**config.mk**
```make
export PLATFORM = asap7
export DESIGN_NAME = ps2_cmd_scheduler
export DESIGN_NICKNAME = d
export VERILOG_FILES = /design/src/rtl/ps2_pkg.sv /design/src/rtl/ps2_timeout_timer.sv /design/src/rtl/ps2_cmd_scheduler.sv
export SDC_FILE = /design/constraint.sdc
export NUM_CORES = 1
export LEC_CHECK = 0
export ABC_CLOCK_PERIOD_IN_PS = 540
export BUFFER_PORTS_ARGS = -buffer_cell BUFx2_ASAP7_75t_R
export CORE_MARGIN = 0.75
export CORE_UTILIZATION = 60
export CORNER = TC
export CTS_BUF_LIST = BUFx8_ASAP7_75t_R
export CTS_CLUSTER_DIAMETER = 40
export CTS_CLUSTER_SIZE = 30
export DETAILED_ROUTE_END_ITERATION = 10
export PLACE_DENSITY = 0.94
export SYNTH_ARGS = -nofsm -noshare
export SYNTH_HDL_FRONTEND = slang
export SYNTH_SLANG_ARGS = --single-unit
```
**constraint.sdc**
```tcl
# times in ps, capacitances in fF
create_clock -name inclock -period 540 [get_ports inclock]
set_input_delay 108 -clock inclock [delete_from_list [all_inputs] [get_ports inclock]]
set_output_delay 108 -clock inclock [all_outputs]
set_load 1 [all_outputs]
```
**src/rtl/ps2_pkg.sv**
```systemverilog
// Shared definitions for the PS/2 host command scheduler: opcodes, keyboard
// response codes, error codes, FSM state encoding and a small helper.
package ps2_pkg;

  localparam logic [7:0] OP_RESET   = 8'hFF;
  localparam logic [7:0] OP_LED     = 8'hED;
  localparam logic [7:0] OP_RATE    = 8'hF3;

  localparam logic [7:0] RSP_ACK    = 8'hFA;
  localparam logic [7:0] RSP_RESEND = 8'hFE;
  localparam logic [7:0] RSP_BAT    = 8'hAA;

  localparam logic [1:0] ERR_NONE    = 2'b00;
  localparam logic [1:0] ERR_TIMEOUT = 2'b01;
  localparam logic [1:0] ERR_RETRY   = 2'b10;
  localparam logic [1:0] ERR_TX      = 2'b11;

  typedef enum logic [2:0] {
    ST_IDLE,
    ST_SEND_OP,
    ST_SEND_ARG,
    ST_WAIT_SENT,
    ST_WAIT_ACK,
    ST_WAIT_BAT,
    ST_DONE,
    ST_ERR
  } state_t;

  function automatic int max_int(input int a, input int b);
    return (a > b) ? a : b;
  endfunction

endpackage

```
**src/rtl/ps2_timeout_timer.sv**
```systemverilog
// Saturating up-counter: expired is high once count reaches limit-1 and the
// counter holds there until cleared.
module ps2_timeout_timer #(
  parameter int WIDTH = 8
) (
  input  logic             inclock,
  input  logic             reset,
  input  logic             clear,
  input  logic             enable,
  input  logic [WIDTH-1:0] limit,
  output logic             expired
);

  logic [WIDTH-1:0] count_reg;

  assign expired = (count_reg == (limit - WIDTH'(1)));

  // Count while enabled, stopping at the expiry value instead of wrapping.
  always_ff @(posedge inclock or posedge reset) begin
    if (reset)
      count_reg <= '0;
    else if (clear)
      count_reg <= '0;
    else if (enable && !expired)
      count_reg <= count_reg + WIDTH'(1);
  end

endmodule

```
**src/rtl/ps2_cmd_scheduler.sv**
```systemverilog
// Host-to-keyboard command sequencer: arbitrates reset/LED/rate requests,
// sends opcode and argument bytes, consumes ACK/RESEND/BAT responses and
// forwards every other received byte to the scan-code path.
// Build option: define PS2_CMD_RETRY_EN to retry a byte on RESEND up to
// MAX_RETRY times; otherwise the first RESEND aborts the command.
module ps2_cmd_scheduler
  import ps2_pkg::*;
#(
  parameter int ACK_TIMEOUT = 50000,
  parameter int BAT_TIMEOUT = 50000000,
  parameter int MAX_RETRY   = 3
) (
  input  logic       inclock,
  input  logic       reset,
  input  logic       req_reset,
  input  logic       req_led,
  input  logic       req_rate,
  input  logic [2:0] led_state,
  input  logic [7:0] rate_arg,
  output logic [2:0] grant,
  output logic       busy,
  output logic       done,
  output logic       err,
  output logic [1:0] err_code,
  output logic [7:0] cmd_data,
  output logic       cmd_send,
  input  logic       cmd_sent,
  input  logic       cmd_tx_err,
  input  logic [7:0] rx_data,
  input  logic       rx_valid,
  output logic [7:0] key_data,
  output logic       key_valid
);

  localparam int TW = $clog2(max_int(ACK_TIMEOUT, BAT_TIMEOUT)) + 1;

  state_t     state_reg, state_next;
  logic [2:0] grant_reg, grant_next;
  logic [7:0] cmd_data_reg, cmd_data_next;
  logic [7:0] arg_reg, arg_next;
  logic       arg_phase_reg, arg_phase_next;
  logic [1:0] err_code_reg, err_code_next;
  logic [7:0] key_data_reg;
  logic       key_valid_reg;
  logic       absorb;
  logic       timer_clear, timer_enable, timer_expired;
  logic [TW-1:0] timer_limit;

  logic rx_ack, rx_resend, rx_bat, has_arg;
  assign rx_ack    = rx_valid && (rx_data == RSP_ACK);
  assign rx_resend = rx_valid && (rx_data == RSP_RESEND);
  assign rx_bat    = rx_valid && (rx_data == RSP_BAT);
  assign has_arg   = grant_reg[1] | grant_reg[2];

`ifdef PS2_CMD_RETRY_EN
  localparam int RW = (MAX_RETRY < 1) ? 1 : $clog2(MAX_RETRY + 1);
  logic [RW-1:0] retry_reg, retry_next;
`endif

  // The timer restarts whenever a response wait begins, including the
  // hand-over from the reset-command ACK to the BAT wait.
  assign timer_enable = (state_reg == ST_WAIT_ACK) || (state_reg == ST_WAIT_BAT);
  assign timer_clear  = !timer_enable ||
                        ((state_reg == ST_WAIT_ACK) && (state_next == ST_WAIT_BAT));
  assign timer_limit  = (state_reg == ST_WAIT_BAT) ? TW'(BAT_TIMEOUT) : TW'(ACK_TIMEOUT);

  ps2_timeout_timer #(.WIDTH(TW)) u_timer (
    .inclock (inclock),
    .reset   (reset),
    .clear   (timer_clear),
    .enable  (timer_enable),
    .limit   (timer_limit),
    .expired (timer_expired)
  );

  // State and command-context registers.
  always_ff @(posedge inclock or posedge reset) begin
    if (reset) begin
      state_reg     <= ST_IDLE;
      grant_reg     <= '0;
      cmd_data_reg  <= '0;
      arg_reg       <= '0;
      arg_phase_reg <= 1'b0;
      err_code_reg  <= ERR_NONE;
`ifdef PS2_CMD_RETRY_EN
      retry_reg     <= '0;
`endif
    end else begin
      state_reg     <= state_next;
      grant_reg     <= grant_next;
      cmd_data_reg  <= cmd_data_next;
      arg_reg       <= arg_next;
      arg_phase_reg <= arg_phase_next;
      err_code_reg  <= err_code_next;
`ifdef PS2_CMD_RETRY_EN
      retry_reg     <= retry_next;
`endif
    end
  end

  // Next-state logic: arbitration, byte sequencing and response handling.
  always_comb begin
    state_next     = state_reg;
    grant_next     = grant_reg;
    cmd_data_next  = cmd_data_reg;
    arg_next       = arg_reg;
    arg_phase_next = arg_phase_reg;
    err_code_next  = err_code_reg;
    absorb         = 1'b0;
`ifdef PS2_CMD_RETRY_EN
    retry_next     = retry_reg;
`endif
    case (state_reg)
      ST_IDLE: begin
        if (req_reset || req_led || req_rate) begin
          state_next     = ST_SEND_OP;
          arg_phase_next = 1'b0;
`ifdef PS2_CMD_RETRY_EN
          retry_next     = '0;
`endif
          if (req_reset) begin
            grant_next    = 3'b001;
            cmd_data_next = OP_RESET;
            arg_next      = 8'h00;
          end else if (req_led) begin
            grant_next    = 3'b010;
            cmd_data_next = OP_LED;
            arg_next      = {5'b0, led_state};
          end else begin
            grant_next    = 3'b100;
            cmd_data_next = OP_RATE;
            arg_next      = rate_arg;
          end
        end
      end
      ST_SEND_OP, ST_SEND_ARG: state_next = ST_WAIT_SENT;
      ST_WAIT_SENT: begin
        if (cmd_tx_err) begin
          state_next    = ST_ERR;
          err_code_next = ERR_TX;
        end else if (cmd_sent) begin
          state_next = ST_WAIT_ACK;
        end
      end
      ST_WAIT_ACK: begin
        if (rx_ack) begin
          absorb = 1'b1;
          if (!arg_phase_reg && has_arg) begin
            state_next     = ST_SEND_ARG;
            arg_phase_next = 1'b1;
            cmd_data_next  = arg_reg;
`ifdef PS2_CMD_RETRY_EN
            retry_next     = '0;
`endif
          end else if (grant_reg[0]) begin
            state_next = ST_WAIT_BAT;
          end else begin
            state_next = ST_DONE;
          end
        end else if (rx_resend) begin
          absorb = 1'b1;
`ifdef PS2_CMD_RETRY_EN
          if (retry_reg < RW'(MAX_RETRY)) begin
            retry_next = retry_reg + RW'(1);
            state_next = arg_phase_reg ? ST_SEND_ARG : ST_SEND_OP;
          end else begin
            state_next    = ST_ERR;
            err_code_next = ERR_RETRY;
          end
`else
          state_next    = ST_ERR;
          err_code_next = ERR_RETRY;
`endif
        end else if (timer_expired && !rx_valid) begin
          state_next    = ST_ERR;
          err_code_next = ERR_TIMEOUT;
        end
      end
      ST_WAIT_BAT: begin
        if (rx_bat) begin
          absorb     = 1'b1;
          state_next = ST_DONE;
        end else if (timer_expired && !rx_valid) begin
          state_next    = ST_ERR;
          err_code_next = ERR_TIMEOUT;
        end
      end
      ST_DONE, ST_ERR: begin
        state_next = ST_IDLE;
        grant_next = '0;
      end
      default: state_next = ST_IDLE;
    endcase
  end

  // Forward every received byte the sequencer does not consume, one cycle late.
  always_ff @(posedge inclock or posedge reset) begin
    if (reset) begin
      key_valid_reg <= 1'b0;
      key_data_reg  <= '0;
    end else begin
      key_valid_reg <= rx_valid && !absorb;
      if (rx_valid && !absorb)
        key_data_reg <= rx_data;
    end
  end

  assign grant     = grant_reg;
  assign busy      = (state_reg != ST_IDLE);
  assign done      = (state_reg == ST_DONE);
  assign err       = (state_reg == ST_ERR);
  assign err_code  = err_code_reg;
  assign cmd_data  = cmd_data_reg;
  assign cmd_send  = (state_reg == ST_SEND_OP) || (state_reg == ST_SEND_ARG);
  assign key_data  = key_data_reg;
  assign key_valid = key_valid_reg;

endmodule
```
; ---- After elaboration in Yosys (flattened, before gate mapping)
; Cells that the tools add are included.
[word_totals]
regBits = 61
latch_bits = 0
ram_bits = 0
romBits = 0
in_bits = 27
output_inout_bits = 26
word_cells = 99
memories = 0
[op_classes]
addsub = 2
mul = 0
div_mod_pow = 0
n_lt_le_gt_ge = 0
eq_ne = 18
shift = 0
muxes = 39
bitwise = 1
reduce_logical = 30
[op_table]
columns = cell, n
row1 = two-way mux 27 bit, 2
row2 = two-way mux 8 bit, 5
row3 = two-way mux 3 bit, 11
row4 = adder 27 x 1 -> 27 bit (second input constant), 1
row5 = equality test 27 bit, 1
row6 = subtractor 26 x 1 -> 27 bit (second input constant), 1
row7 = two-way mux 26 bit, 1
row8 = equality test 8 bit (second input constant), 3
row9 = case mux 3 bit (6 select lines), 1
row10 = case mux 8 bit (2 select lines), 1
row11 = equality test 3 bit (second input constant), 5
row12 = two-way mux 2 bit, 6
row13 = two-way mux 5 bit, 2
row14 = inequality test 2 bit (second input constant), 5
row15 = logical AND 1 bit, 8
row16 = AND reduction 4 bit, 2
row17 = equality test 3 x 2 -> 1 bit (second input constant), 2
row18 = two-way mux 1 bit, 6
row19 = case mux 2 bit (3 select lines), 1
row20 = case mux 3 bit (2 select lines), 1
row21 = nonzero test 2 bit, 3
row22 = nonzero test 3 bit, 2
row23 = zero test 1 bit, 5
row24 = logical OR 1 bit, 5
row25 = other kinds (7), 10

; ---- Depth between registers and ports, before layout
; Gate-level depths: netlist of the first run.
[logic_depth]
ltp_word = 13
ltp_mapped = 10

; ---- By module
; Synthesis of the first run repeated with hierarchy kept, for this count alone.
[hier_totals]
hier_cells = 490
area_unflattened_um2 = 64.998
[by_module_without_submodules]
columns = mod, n_inst, cells_each, area_each_um2
row1 = ps2_timeout_timer, 1, 278, 36.435
row2 = ps2_cmd_scheduler, 1, 212, 28.562

; ---- Least setup slack after synthesis of the first run
; Ideal clock, no wire load.
[synth_path]
path_kind = register to register
from = register u_timer.count_reg[2]
to = register u_timer.count_reg[26]
arrival_ps = 407.0
required_time_ps = 520.1
setup_slack_ps = 113.1
stages_incl_launch_ff = 9
n_path_buf = 1
period_less_slack_ps = 426.9
path_cell_list = DFFASRHQNx1 OR5x1 OR5x1 BUFx3 OR5x1 OR3x1 OR3x1 XOR2x2 AND3x2
[synth_via]
elab_chain_cells = 10
elab_cells_between_ends = 16
[synth_rtl]
columns = item, line_no
row1 = "start, declared", ps2_timeout_timer.sv:14  ; logic [WIDTH-1:0] count_reg;
row2 = "start signal, assigned", ps2_timeout_timer.sv:25  ; count_reg <= count_reg + WIDTH'(1);
row3 = equality test 27 bit, ps2_timeout_timer.sv:16  ; assign expired = (count_reg == (limit - WIDTH'(1)));
row4 = logical AND 1 bit, "ps2_cmd_scheduler.sv:174, ps2_cmd_scheduler.sv:183"
row5 = two-way mux 3 bit, "ps2_cmd_scheduler.sv:174, ps2_cmd_scheduler.sv:183"
row6 = two-way mux 3 bit, ps2_cmd_scheduler.sv:160  ; end else if (rx_resend) begin
row7 = two-way mux 3 bit, ps2_cmd_scheduler.sv:146  ; if (rx_ack) begin
row8 = case mux 3 bit (6 select lines), ps2_cmd_scheduler.sv:113  ; case (state_reg)
row9 = equality test 3 bit, ps2_cmd_scheduler.sv:64  ; ((state_reg == ST_WAIT_ACK) && (state_next == ST_WAIT_BAT));
row10 = logical AND 1 bit, ps2_cmd_scheduler.sv:64
row11 = logical OR 1 bit, ps2_cmd_scheduler.sv:63  ; assign timer_clear = !timer_enable ||
row12 = two-way mux 27 bit or nonzero test 2 bit (tied branches), --
; Several ways; a longest one is shown, not always the timed one. The select of a mux whose other input is x is not followed.
; A chain may end at the register's enable or synchronous reset.

; ---- Final worst setup path of the first run
; Ends and elaborated chain as after synthesis.

==> metrics.yaml, run 1 <==
path_class: "register to register"
cts_buffers: 9
p_int_mw: 0.268
diodes: 0
hold_path.class: "register to register"
hold_viol_final: 0
drive_gt1_share_pct: 26.4
grt_setup_unrepaired: "false"
status: "completed"
start_util_pct: 62.1
drc_errors: 0
nNetsFinal: 492
cp-start-kind: "register"
grt.overflow.total: 0
cp_max_fo: 7
first_global_vias: 3483
fin_tns_setup_ps: 0
synth-seq-area-share_pct: 45.8
drv_cap: 0
wl_m4_um: 118
drt_iter0_drc: 124
drtPass1Iterations: 4
finClkSkew_ps: 3.00
timing.hold.ws_ps: 57.5
p_seq_share_pct: 34.8
synthFlopType: "DFFASRHQNx1"
swShare_pct: 39.2
fillers: 366
clock_latency_ps: 53
cts_setup_buffers: 0
switchingPower_mw: 0.173
netlist_area_um2: 50.5
yosysTopAreaCellShare_pct: 45.8
ctsLongestPathBuffers: 2
routed_wl_um: 959
core_area_um2: 81.3
cp.arrival_ps: 487
area_growth_pct: 18.9
largest_register_ffs: 27
viasPerCell: 7.09
yosysWarningCount: 1
clock_power_share_pct: 27.1
required_ps: 575
max_slew_margin_pct: 16.7
avgSynthCellArea_um2: 0.142
combPwrFrac_pct: 38.1
num_io_pins: 53
async_flop_share_pct: 100
leakage_nw: 42.3
setup_viol: 0
cts_root_buf: "BUFx8"
yosys.area.top_type: "DFFASRHQNx1"
grt_pass1_wl_um: 1550
fmax_ghz: 2.21
finalCritPeriodShare_pct: 83.8
grt_max_degree: 62
wl_m2_um: 314
ant_nets: 0
cts_tree: "done"
postCtsHoldBufs: 0
post-synth-top-count-cell: "DFFASRHQNx1"
synthDistinctLibCells: 33
worst_slew_pin_slew_ps: 267
synth_commonest_cells: "DFFASRHQNx1, INVx1, AND3x1, AO21x1, OR3x1"
wl_per_cell_um: 1.79
finalMaxSlewViolations: 0
gp_congestion: 0.597
yosys-top-cells-area: "DFFASRHQNx1, AND3x1, AO21x1"
period_needed_ps: 452
core.rowCount: 33
fp.dieH_um: 10.7
p_per_area_mw_per_mm2: 7350
vias: 3802
vdd_drop_max_mv: 2.77
synthCells: 356
post_cts_resized: 0
port_buffers: 52
die_area_um2: 114
dp_hpwl_um: 704
die_w_um: 10.7
ys_ff_latch: 61
wl_m3_um: 493
cts.sinks: 61
path_clk_slew_ps: 15
htreeDepth: 3
endpoint_kind: "register"
grt_use_total_pct: 10.7
-- layer usage --
metal / GRT usage, % / share of wire [%] / vias up
M7: 0 / 0 / -
M6: 0 / 0 / 0
M5: 3.87 / 3.3 / 0
M4: 2.49 / 12 / 49
M3: 21.8 / 51 / 318
M2: 24.6 / 33 / 2032
M1: - / - / 1403
-- cell families after synthesis --
group,count (synthesis),synth area share [%]
simple gates,133,25.0
compound gates,80,17.7
buf+inv,66,6.61
flops,61,45.8
xor+xnor,15,4.77
other cells,1,0.0867
-- power by group through the flow --
stage	clock network, mW	registers, mW	logic (mW)
global placement	0	0.155	0.162
floorplan	0	0.146	0.146
detailed placement	0	0.156	0.165
CTS	0.120	0.153	0.167
finish	0.120	0.153	0.168
global route	0.124	0.155	0.176
-- worst max-delay path, stage by stage (launching register included) --
cell and delay, ps:
DFFASRHQNx1 76, OR5x1 63, OR5x1 75, OR5x1 71, OR3x1 46, OR3x1 38
XOR2x2 36, AND3x2 28
-- layout by cell type (no fill, tap or decap) --
| cell type | instances |
|---|---|
| AND4x1 | 18 |
| NOR2x1 | 8 |
| NAND3x1 | 2 |
| AND3x1 | 32 |
| AO33x2 | 1 |
| OA33x2 | 2 |
| AO21x1 | 32 |
| OAI22x1 | 1 |
| BUFx3 | 1 |
| AO22x1 | 1 |
| INVx3 | 1 |
| INVx5 | 1 |
| NOR3x1 | 3 |
| OR5x1 | 7 |
| BUFx8 | 9 |
| AOI22x1 | 5 |
| AOI211x1 | 4 |
| NAND2x1 | 17 |
| OR3x1 | 19 |
| AND2x2 | 14 |
| OR2x2 | 5 |
| OA21x2 | 12 |
| XOR2x2 | 13 |
| INVx1 | 50 |
| OA31x2 | 1 |
| OAI21x1 | 11 |
| DFFASRHQNx1 | 61 |
| XNOR2x2 | 2 |
| OA211x2 | 3 |
| AOI21x1 | 3 |
| AND5x1 | 2 |
| INVx6 | 1 |
| AND3x2 | 1 |
| INVx2 | 2 |
| AO221x1 | 4 |
| INVx4 | 3 |
| BUFx2 | 52 |
| OR4x1 | 5 |
| TIEHIx1 | 61 |
-- path summary, 6_finish.rpt --
| check | slack, ps | from | to | depth (start not counted) |
|---|---|---|---|---|
| setup reg to reg | 88 | u_timer.count_reg[2]$_DFFE_PP0P_ | u_timer.count_reg[26]$_DFFE_PP0P_ | 7 |
| min in group asynchronous | 115 | reset | grant[1]$_DFFE_PP0P_ | 2 |
| hold / removal | 57 | cmd_data[0]$_DFFE_PP0P_ | cmd_data[0]$_DFFE_PP0P_ | 1 |
| max in group asynchronous | 369 | reset | err_code[1]$_DFFE_PP0P_ | 2 |
| setup / recovery | 88 | u_timer.count_reg[2]$_DFFE_PP0P_ | u_timer.count_reg[26]$_DFFE_PP0P_ | 7 |
| hold reg to reg | 57 | cmd_data[0]$_DFFE_PP0P_ | cmd_data[0]$_DFFE_PP0P_ | 1 |
-- per-stage QoR --
stage / worst slack (ps) / std cells / power, mW / util [%] / instance area (um2)
2_1_floorplan: 113 / 416 / 0.293 / - / 53.1
3_3_place_gp: 99.5 / 520 / 0.316 / 71.1 / 57.8
3_5_place_dp: 93.2 / 520 / 0.320 / 71.1 / 57.8
4_1_cts: 91.7 / 536 / 0.440 / 73.8 / 60.0
5_1_grt: 82.5 / 536 / 0.455 / 73.8 / 60.0
6_report: 87.7 / 536 / 0.441 / 73.8 / 60.0
-- layout make-up --
class	count	area, um2	share of cell area [%]
multi-input combinational	228	24.0	40.0
sequential	61	23.1	38.5
clock buffer	9	1.57	2.62
inverter	51	2.25	3.74
tie	61	2.67	4.45
timing repair buffer	53	3.88	6.46
clock inverter	7	0.612	1.02
tap	66	1.92	3.21
Power figures use the tool's default switching activity.
==> run 2: changes to the inputs <==
--- a/config.mk
+++ b/config.mk
@@ -5,16 +5,17 @@
 export SDC_FILE = /design/constraint.sdc
 export NUM_CORES = 1
 export LEC_CHECK = 0
-export ABC_CLOCK_PERIOD_IN_PS = 540
+export ABC_AREA = 1
+export ABC_CLOCK_PERIOD_IN_PS = 395
 export BUFFER_PORTS_ARGS = -buffer_cell BUFx2_ASAP7_75t_R
 export CORE_MARGIN = 0.75
-export CORE_UTILIZATION = 60
+export CORE_UTILIZATION = 55
 export CORNER = TC
 export CTS_BUF_LIST = BUFx8_ASAP7_75t_R
 export CTS_CLUSTER_DIAMETER = 40
 export CTS_CLUSTER_SIZE = 30
 export DETAILED_ROUTE_END_ITERATION = 10
-export PLACE_DENSITY = 0.94
+export PLACE_DENSITY = 0.9
 export SYNTH_ARGS = -nofsm -noshare
 export SYNTH_HDL_FRONTEND = slang
 export SYNTH_SLANG_ARGS = --single-unit
==> constraint.sdc (replaced) <==
# times in ps, capacitances in fF
create_clock -name inclock -period 395 [get_ports inclock]
set_input_delay 79 -clock inclock [delete_from_list [all_inputs] [get_ports inclock]]
set_output_delay 79 -clock inclock [all_outputs]
set_load 1 [all_outputs]
==> run 2 against run 1 <==
- first-iteration DRC count down 56%
- final area up 11%
- cell count up 16%
- critical endpoint is now u_timer.count_reg[11]$_DFFE_PP0P_
==> metrics.yaml, run 2 <==
hp-start: "rate_arg[5]"
multi_input_area_um2: 28.8
die_w_um: 11.7
viasPerCell: 6.20
nNetsFinal: 568
regArea_um2: 23.1
cp-start-kind: "register"
hold_path.class: "input port to register"
fillers: 526
fmax_ghz: 2.58
period_needed_ps: 388
postCtsHoldBufs: 0
first_global_vias: 3813
netlist_area_um2: 56.8
gp_congestion: 0.620
grt_pass1_wl_um: 1730
cp_max_fo: 27
hold_path_end: "arg_reg[5]$_DFFE_PP0P_"
layout_common_cells: "INVx1, DFFASRHQNx1, TIEHIx1"
routed_wl_um: 1030
cts_tree: "done"
num_io_pins: 53
worst_slew_pin_slew_ps: 265
drc_errors: 0
rr_endpoint: "u_timer.count_reg[11]$_DFFE_PP0P_"
path_class: "register to register"
yosys.area.top_type: "DFFASRHQNx1"
status: "completed"
final_common_cell: "INVx1"
fin_tns_setup_ps: 0
finalPower_mw: 0.634
start_util_pct: 56.0
path_clk_slew_ps: 16
vdd_drop_max_mv: 5.44
post_cts_resized: 0
wl_per_cell_um: 1.66
cts_setup_buffers: 0
p_per_area_mw_per_mm2: 9490
drv_cap: 0
drt_iter0_drc: 55
grt_use_total_pct: 9.92
core.rowCount: 37
fp.dieH_um: 11.7
ctsLongestPathBuffers: 2
dp_hpwl_um: 793
reg2reg_depth: 13
synthFlopType: "DFFASRHQNx1"
area_growth_pct: 17.7
r2r-start: "state_reg[1]$_DFF_PP0_"
yosysWarningCount: 1
grt.overflow.total: 0
min_path_cells: 2
grt_max_degree: 62
post-synth-top-count-cell: "INVx1"
cts.sinks: 61
vias: 3847
synthDistinctLibCells: 33
ant_nets: 0
drtPass1Iterations: 2
largest_register_ffs: 27
setup_viol: 0
yosysTopAreaCellShare_pct: 40.7
diodes: 0
cts_root_buf: "BUFx8"
grt_setup_unrepaired: "false"
clock_latency_ps: 54
htreeDepth: 3
hold_viol_final: 0
synth_commonest_cells: "INVx1, DFFASRHQNx1, NOR2x1"
drive_gt1_share_pct: 26.4
port_buffers: 52
ys_ff_latch: 61
async_flop_share_pct: 100
die_area_um2: 136
reg2reg_slack_ps: 7
max_slew_margin_pct: 17.3
synth-seq-area-share_pct: 40.7
avgSynthCellArea_um2: 0.135
finalMaxSlewViolations: 0
leakage_nw: 46.5
endpoint_kind: "register"
synthCells: 422
finalCritPeriodShare_pct: 98.3
cp.arrival_ps: 419
yosys-top-cells-area: "DFFASRHQNx1, NOR2x1, NAND2x1"
required_ps: 426
core_area_um2: 101
cts_buffers: 9
finClkSkew_ps: 3.66
run 2: critical path, cell delays in order, from the launching register on:
cell,delay [ps]
DFFASRHQNx1,58
BUFx3,35
INVx8,14
NOR2x2,18
NAND2x2,30
AOI21x1,19
NAND2x1,19
NOR2x1,22
AOI21x1,18
OAI21x1,12
AOI21x1,19
OAI21x1,13
BUFx10,34
NOR2x1,22
run 2: area by class of cell:
type                       count  share of cell area, %
clock buffer                  10                   2.62
clock inverter                 6                  0.698
inverter                      76                   5.19
multi-input combinational    274                   43.1
sequential                    61                   34.6
tap                           74                   3.23
tie                           61                   3.99
timing repair buffer          58                   6.63
run 2: metal layers:
layer  part of all wire [%]  up-vias  wire length [um]  track usage [%]
M5                      3.6        0                37             3.84
M1                        -     1495                 -                -
M3                       53      217               545             21.4
M6                        0        0                 0                0
M2                       34     2101               351             20.7
M4                      9.4       34                97             2.54
M7                        0        -                 0                0
run 2: worst max-delay path by stage:
stage | startpoint | end | slack, ps
after CTS | state_reg[1]$_DFF_PP0_ | u_timer.count_reg[12]$_DFFE_PP0P_ | 29
after detailed placement | state_reg[0]$_DFF_PP0_ | u_timer.count_reg[12]$_DFFE_PP0P_ | 28
final | state_reg[1]$_DFF_PP0_ | u_timer.count_reg[11]$_DFFE_PP0P_ | 7
after floorplan | state_reg[2]$_DFF_PP0_ | u_timer.count_reg[19]$_DFFE_PP0P_ | 36
after global routing | state_reg[1]$_DFF_PP0_ | u_timer.count_reg[12]$_DFFE_PP0P_ | 8
after global placement | state_reg[1]$_DFF_PP0_ | u_timer.count_reg[14]$_DFFE_PP0P_ | 36
run 2: logic make-up after synthesis:
| group | Yosys count | share of synthesized area (%) |
|---|---|---|
| XOR/XNOR | 15 | 4.24 |
| other | 1 | 0.0770 |
| buffers and inverters | 86 | 8.52 |
| AND/OR/NAND/NOR | 189 | 33.2 |
| flip-flops | 61 | 40.7 |
| AO/OA/AOI/OAI | 70 | 13.3 |
run 2: power by group:
group | total [mW] | leakage, nW | switching [mW] | internal (mW)
combinational | 0.267 | 34.0 | 0.162 | 0.104
sequential | 0.200 | 9.61 | 0.0219 | 0.178
clock | 0.168 | 2.90 | 0.0758 | 0.0919
total | 0.634 | 46.5 | 0.260 | 0.374
run 2: metrics by stage:
step	utilization [%]	instances	area (um2)	setup WS (ps)	hold slack, ps
after floorplan	-	482	59.4	36.2	55.1
after global placement	63.7	604	64.6	36.4	56.8
after detailed placement	63.7	604	64.6	28.4	57.5
after CTS	65.9	620	66.9	29.3	44.4
after global routing	65.9	620	66.9	8.07	42.4
final	65.9	620	66.9	6.77	45.2
==> run 3: changes to the inputs <==
--- a/config.mk
+++ b/config.mk
@@ -7,14 +7,15 @@
 export LEC_CHECK = 0
 export ABC_AREA = 1
 export ABC_CLOCK_PERIOD_IN_PS = 395
-export BUFFER_PORTS_ARGS = -buffer_cell BUFx2_ASAP7_75t_R
+export CORE_ASPECT_RATIO = 1.2
 export CORE_MARGIN = 0.75
-export CORE_UTILIZATION = 55
+export CORE_UTILIZATION = 59
 export CORNER = TC
 export CTS_BUF_LIST = BUFx8_ASAP7_75t_R
 export CTS_CLUSTER_DIAMETER = 40
 export CTS_CLUSTER_SIZE = 30
 export DETAILED_ROUTE_END_ITERATION = 10
+export DONT_BUFFER_PORTS = 1
 export PLACE_DENSITY = 0.9
 export SYNTH_ARGS = -nofsm -noshare
 export SYNTH_HDL_FRONTEND = slang
==> run 3 against run 2 <==
- via count down 4.6%
- worst hold slack worse by 18 ps
- global-route usage up 0.14 points
- count of clock-buffer cells in the layout down 1
- sequential power about the same
- first-iteration DRC count up 18%
- largest cell class unchanged
- largest power group unchanged
==> metrics.yaml, run 3 (synthesis gave the netlist of run 2 again) <==
nNetsFinal: 518
endpoint_kind: "register"
first_global_vias: 3498
diodes: 0
utilization_pct: 67.9
gp_congestion: 0.606
drtPass1Iterations: 2
die_area_um2: 128
cts_setup_buffers: 0
path_common_cell: "AOI21x1"
cts_tree: "done"
grt_pass1_wl_um: 1650
port_buffers: 0
postCtsHoldBufs: 0
p_seq_share_pct: 32.1
core_area_um2: 93.8
viasPerCell: 6.39
drv_cap: 0
finalCritPeriodShare_pct: 96.2
cts_root_buf: "BUFx8"
wl_m2_um: 306
max_slew_margin_pct: 16.6
top_layer_used: "M5"
drt_iter0_drc: 65
grt_max_degree: 62
ant_nets: 0
ctsLongestPathBuffers: 2
post_cts_resized: 0
leakage_nw: 42.9
finClkSkew_ps: 3.20
fin_tns_setup_ps: 0
vdd_drop_max_mv: 4.44
swShare_pct: 42.4
combPwrFrac_pct: 39.9
hp-start: "rate_arg[5]"
grt.overflow.total: 0
p_int_mw: 0.356
path_clk_slew_ps: 17
wl_m3_um: 545
hold_path.class: "input port to register"
r2r-start: "state_reg[0]$_DFF_PP0_"
cts.sinks: 61
vias: 3669
worst_slew_pin_slew_ps: 267
period_needed_ps: 380
p_per_area_mw_per_mm2: 9710
drive_gt1_share_pct: 19.2
num_io_pins: 53
layout_setup_ws_ps: 15.1
crit_slowest_cell: "DFFASRHQNx1"
placed_cells: 556
status: "completed"
clock_latency_ps: 53
rr_endpoint: "u_timer.count_reg[9]$_DFFE_PP0P_"
setup_viol: 0
cp_top_family: "simple AND/OR/NAND/NOR gates"
fmax_ghz: 2.63
finalMaxSlewViolations: 0
cp_cell_sequence: "INVx1, NAND2x2, AOI21x1, NAND2x1, NOR2x1, AOI21x1, OAI21x1, AOI21x1, OAI21x1, BUFx10, NOR2x1"
final_common_cell: "INVx1"
htreeDepth: 3
routed_wl_um: 1000
min_path_cells: 1
layout_common_cells: "INVx1, DFFASRHQNx1, TIEHIx1"
wl_m4_um: 114
hold_viol_final: 0
cp.arrival_ps: 412
critical_path_buf_inv_count: 2
reg2reg_slack_ps: 15
cp_max_fo: 27
final_cell_count_no_fill: 574
core.rowCount: 39
critPathMaxStageDelay_ps: 81
dp_hpwl_um: 777
die_w_um: 10.5
place_ws_ps: 26.8
hold_path_end: "arg_reg[5]$_DFFE_PP0P_"
clock_power_share_pct: 28.0
stdcell_area_um2: 63.7
cts_buffers: 9
wl_per_cell_um: 1.75
switchingPower_mw: 0.262
fp.dieH_um: 12.2
reg2reg_depth: 11
path_class: "register to register"
grt_use_total_pct: 10.1
cp-start-kind: "register"
grt_setup_unrepaired: "false"
area_growth_pct: 12.1
drc_errors: 0
required_ps: 427
placedInstanceArea_um2: 61.0
largest_register_ffs: 27
start_util_pct: 60.5
## run 3: layer usage
layer,global-route usage [%],vias to the layer above
M3,22.2,252
M1,-,1395
M2,20.0,1979
M7,0,-
M5,3.65,0
M4,3.22,43
M6,0,0
## run 3: worst reg2reg max path: cells and delay by family (launching register included)
family,cells,stage delay [ps]
AO/OA/AOI/OAI,5,80
buffers and inverters,2,77
flip-flops,1,81
AND/OR/NAND/NOR,4,121
## run 3: how the worst max path moves through the flow
stage / endpoint / from / cells after the start / slack [ps]
after floorplan: u_timer.count_reg[19]$_DFFE_PP0P_ / state_reg[2]$_DFF_PP0_ / 13 / 36
after global routing: u_timer.count_reg[9]$_DFFE_PP0P_ / state_reg[0]$_DFF_PP0_ / 11 / 0.5
final: u_timer.count_reg[9]$_DFFE_PP0P_ / state_reg[0]$_DFF_PP0_ / 11 / 15
after CTS: u_timer.count_reg[5]$_DFFE_PP0P_ / state_reg[0]$_DFF_PP0_ / 12 / 28
after global placement: u_timer.count_reg[14]$_DFFE_PP0P_ / state_reg[0]$_DFF_PP0_ / 11 / 38
after detailed placement: u_timer.count_reg[5]$_DFFE_PP0P_ / state_reg[0]$_DFF_PP0_ / 12 / 27
## run 3: metrics by stage
step,total power [mW],hold WS [ps]
after CTS,0.614,27.2
after global routing,0.638,24.9
after global placement,0.439,56.9
final,0.618,26.7
after floorplan,0.431,55.1
after detailed placement,0.443,57.5
## run 3: area by class of cell
type	instances	area [um2]
timing repair buffer	8	0.875
clock buffer	9	1.57
inverter	76	3.47
tap	78	2.27
tie	61	2.67
clock inverter	7	0.919
multi-input combinational	274	28.8
fill	439	30.1
sequential	61	23.1
## run 3: power by group through the flow
stage	clock network [mW]	registers (mW)	logic, mW
finish	0.173	0.199	0.247
global route	0.179	0.200	0.258
CTS	0.173	0.200	0.241
detailed placement	0	0.203	0.240
global placement	0	0.202	0.237
floorplan	0	0.199	0.231
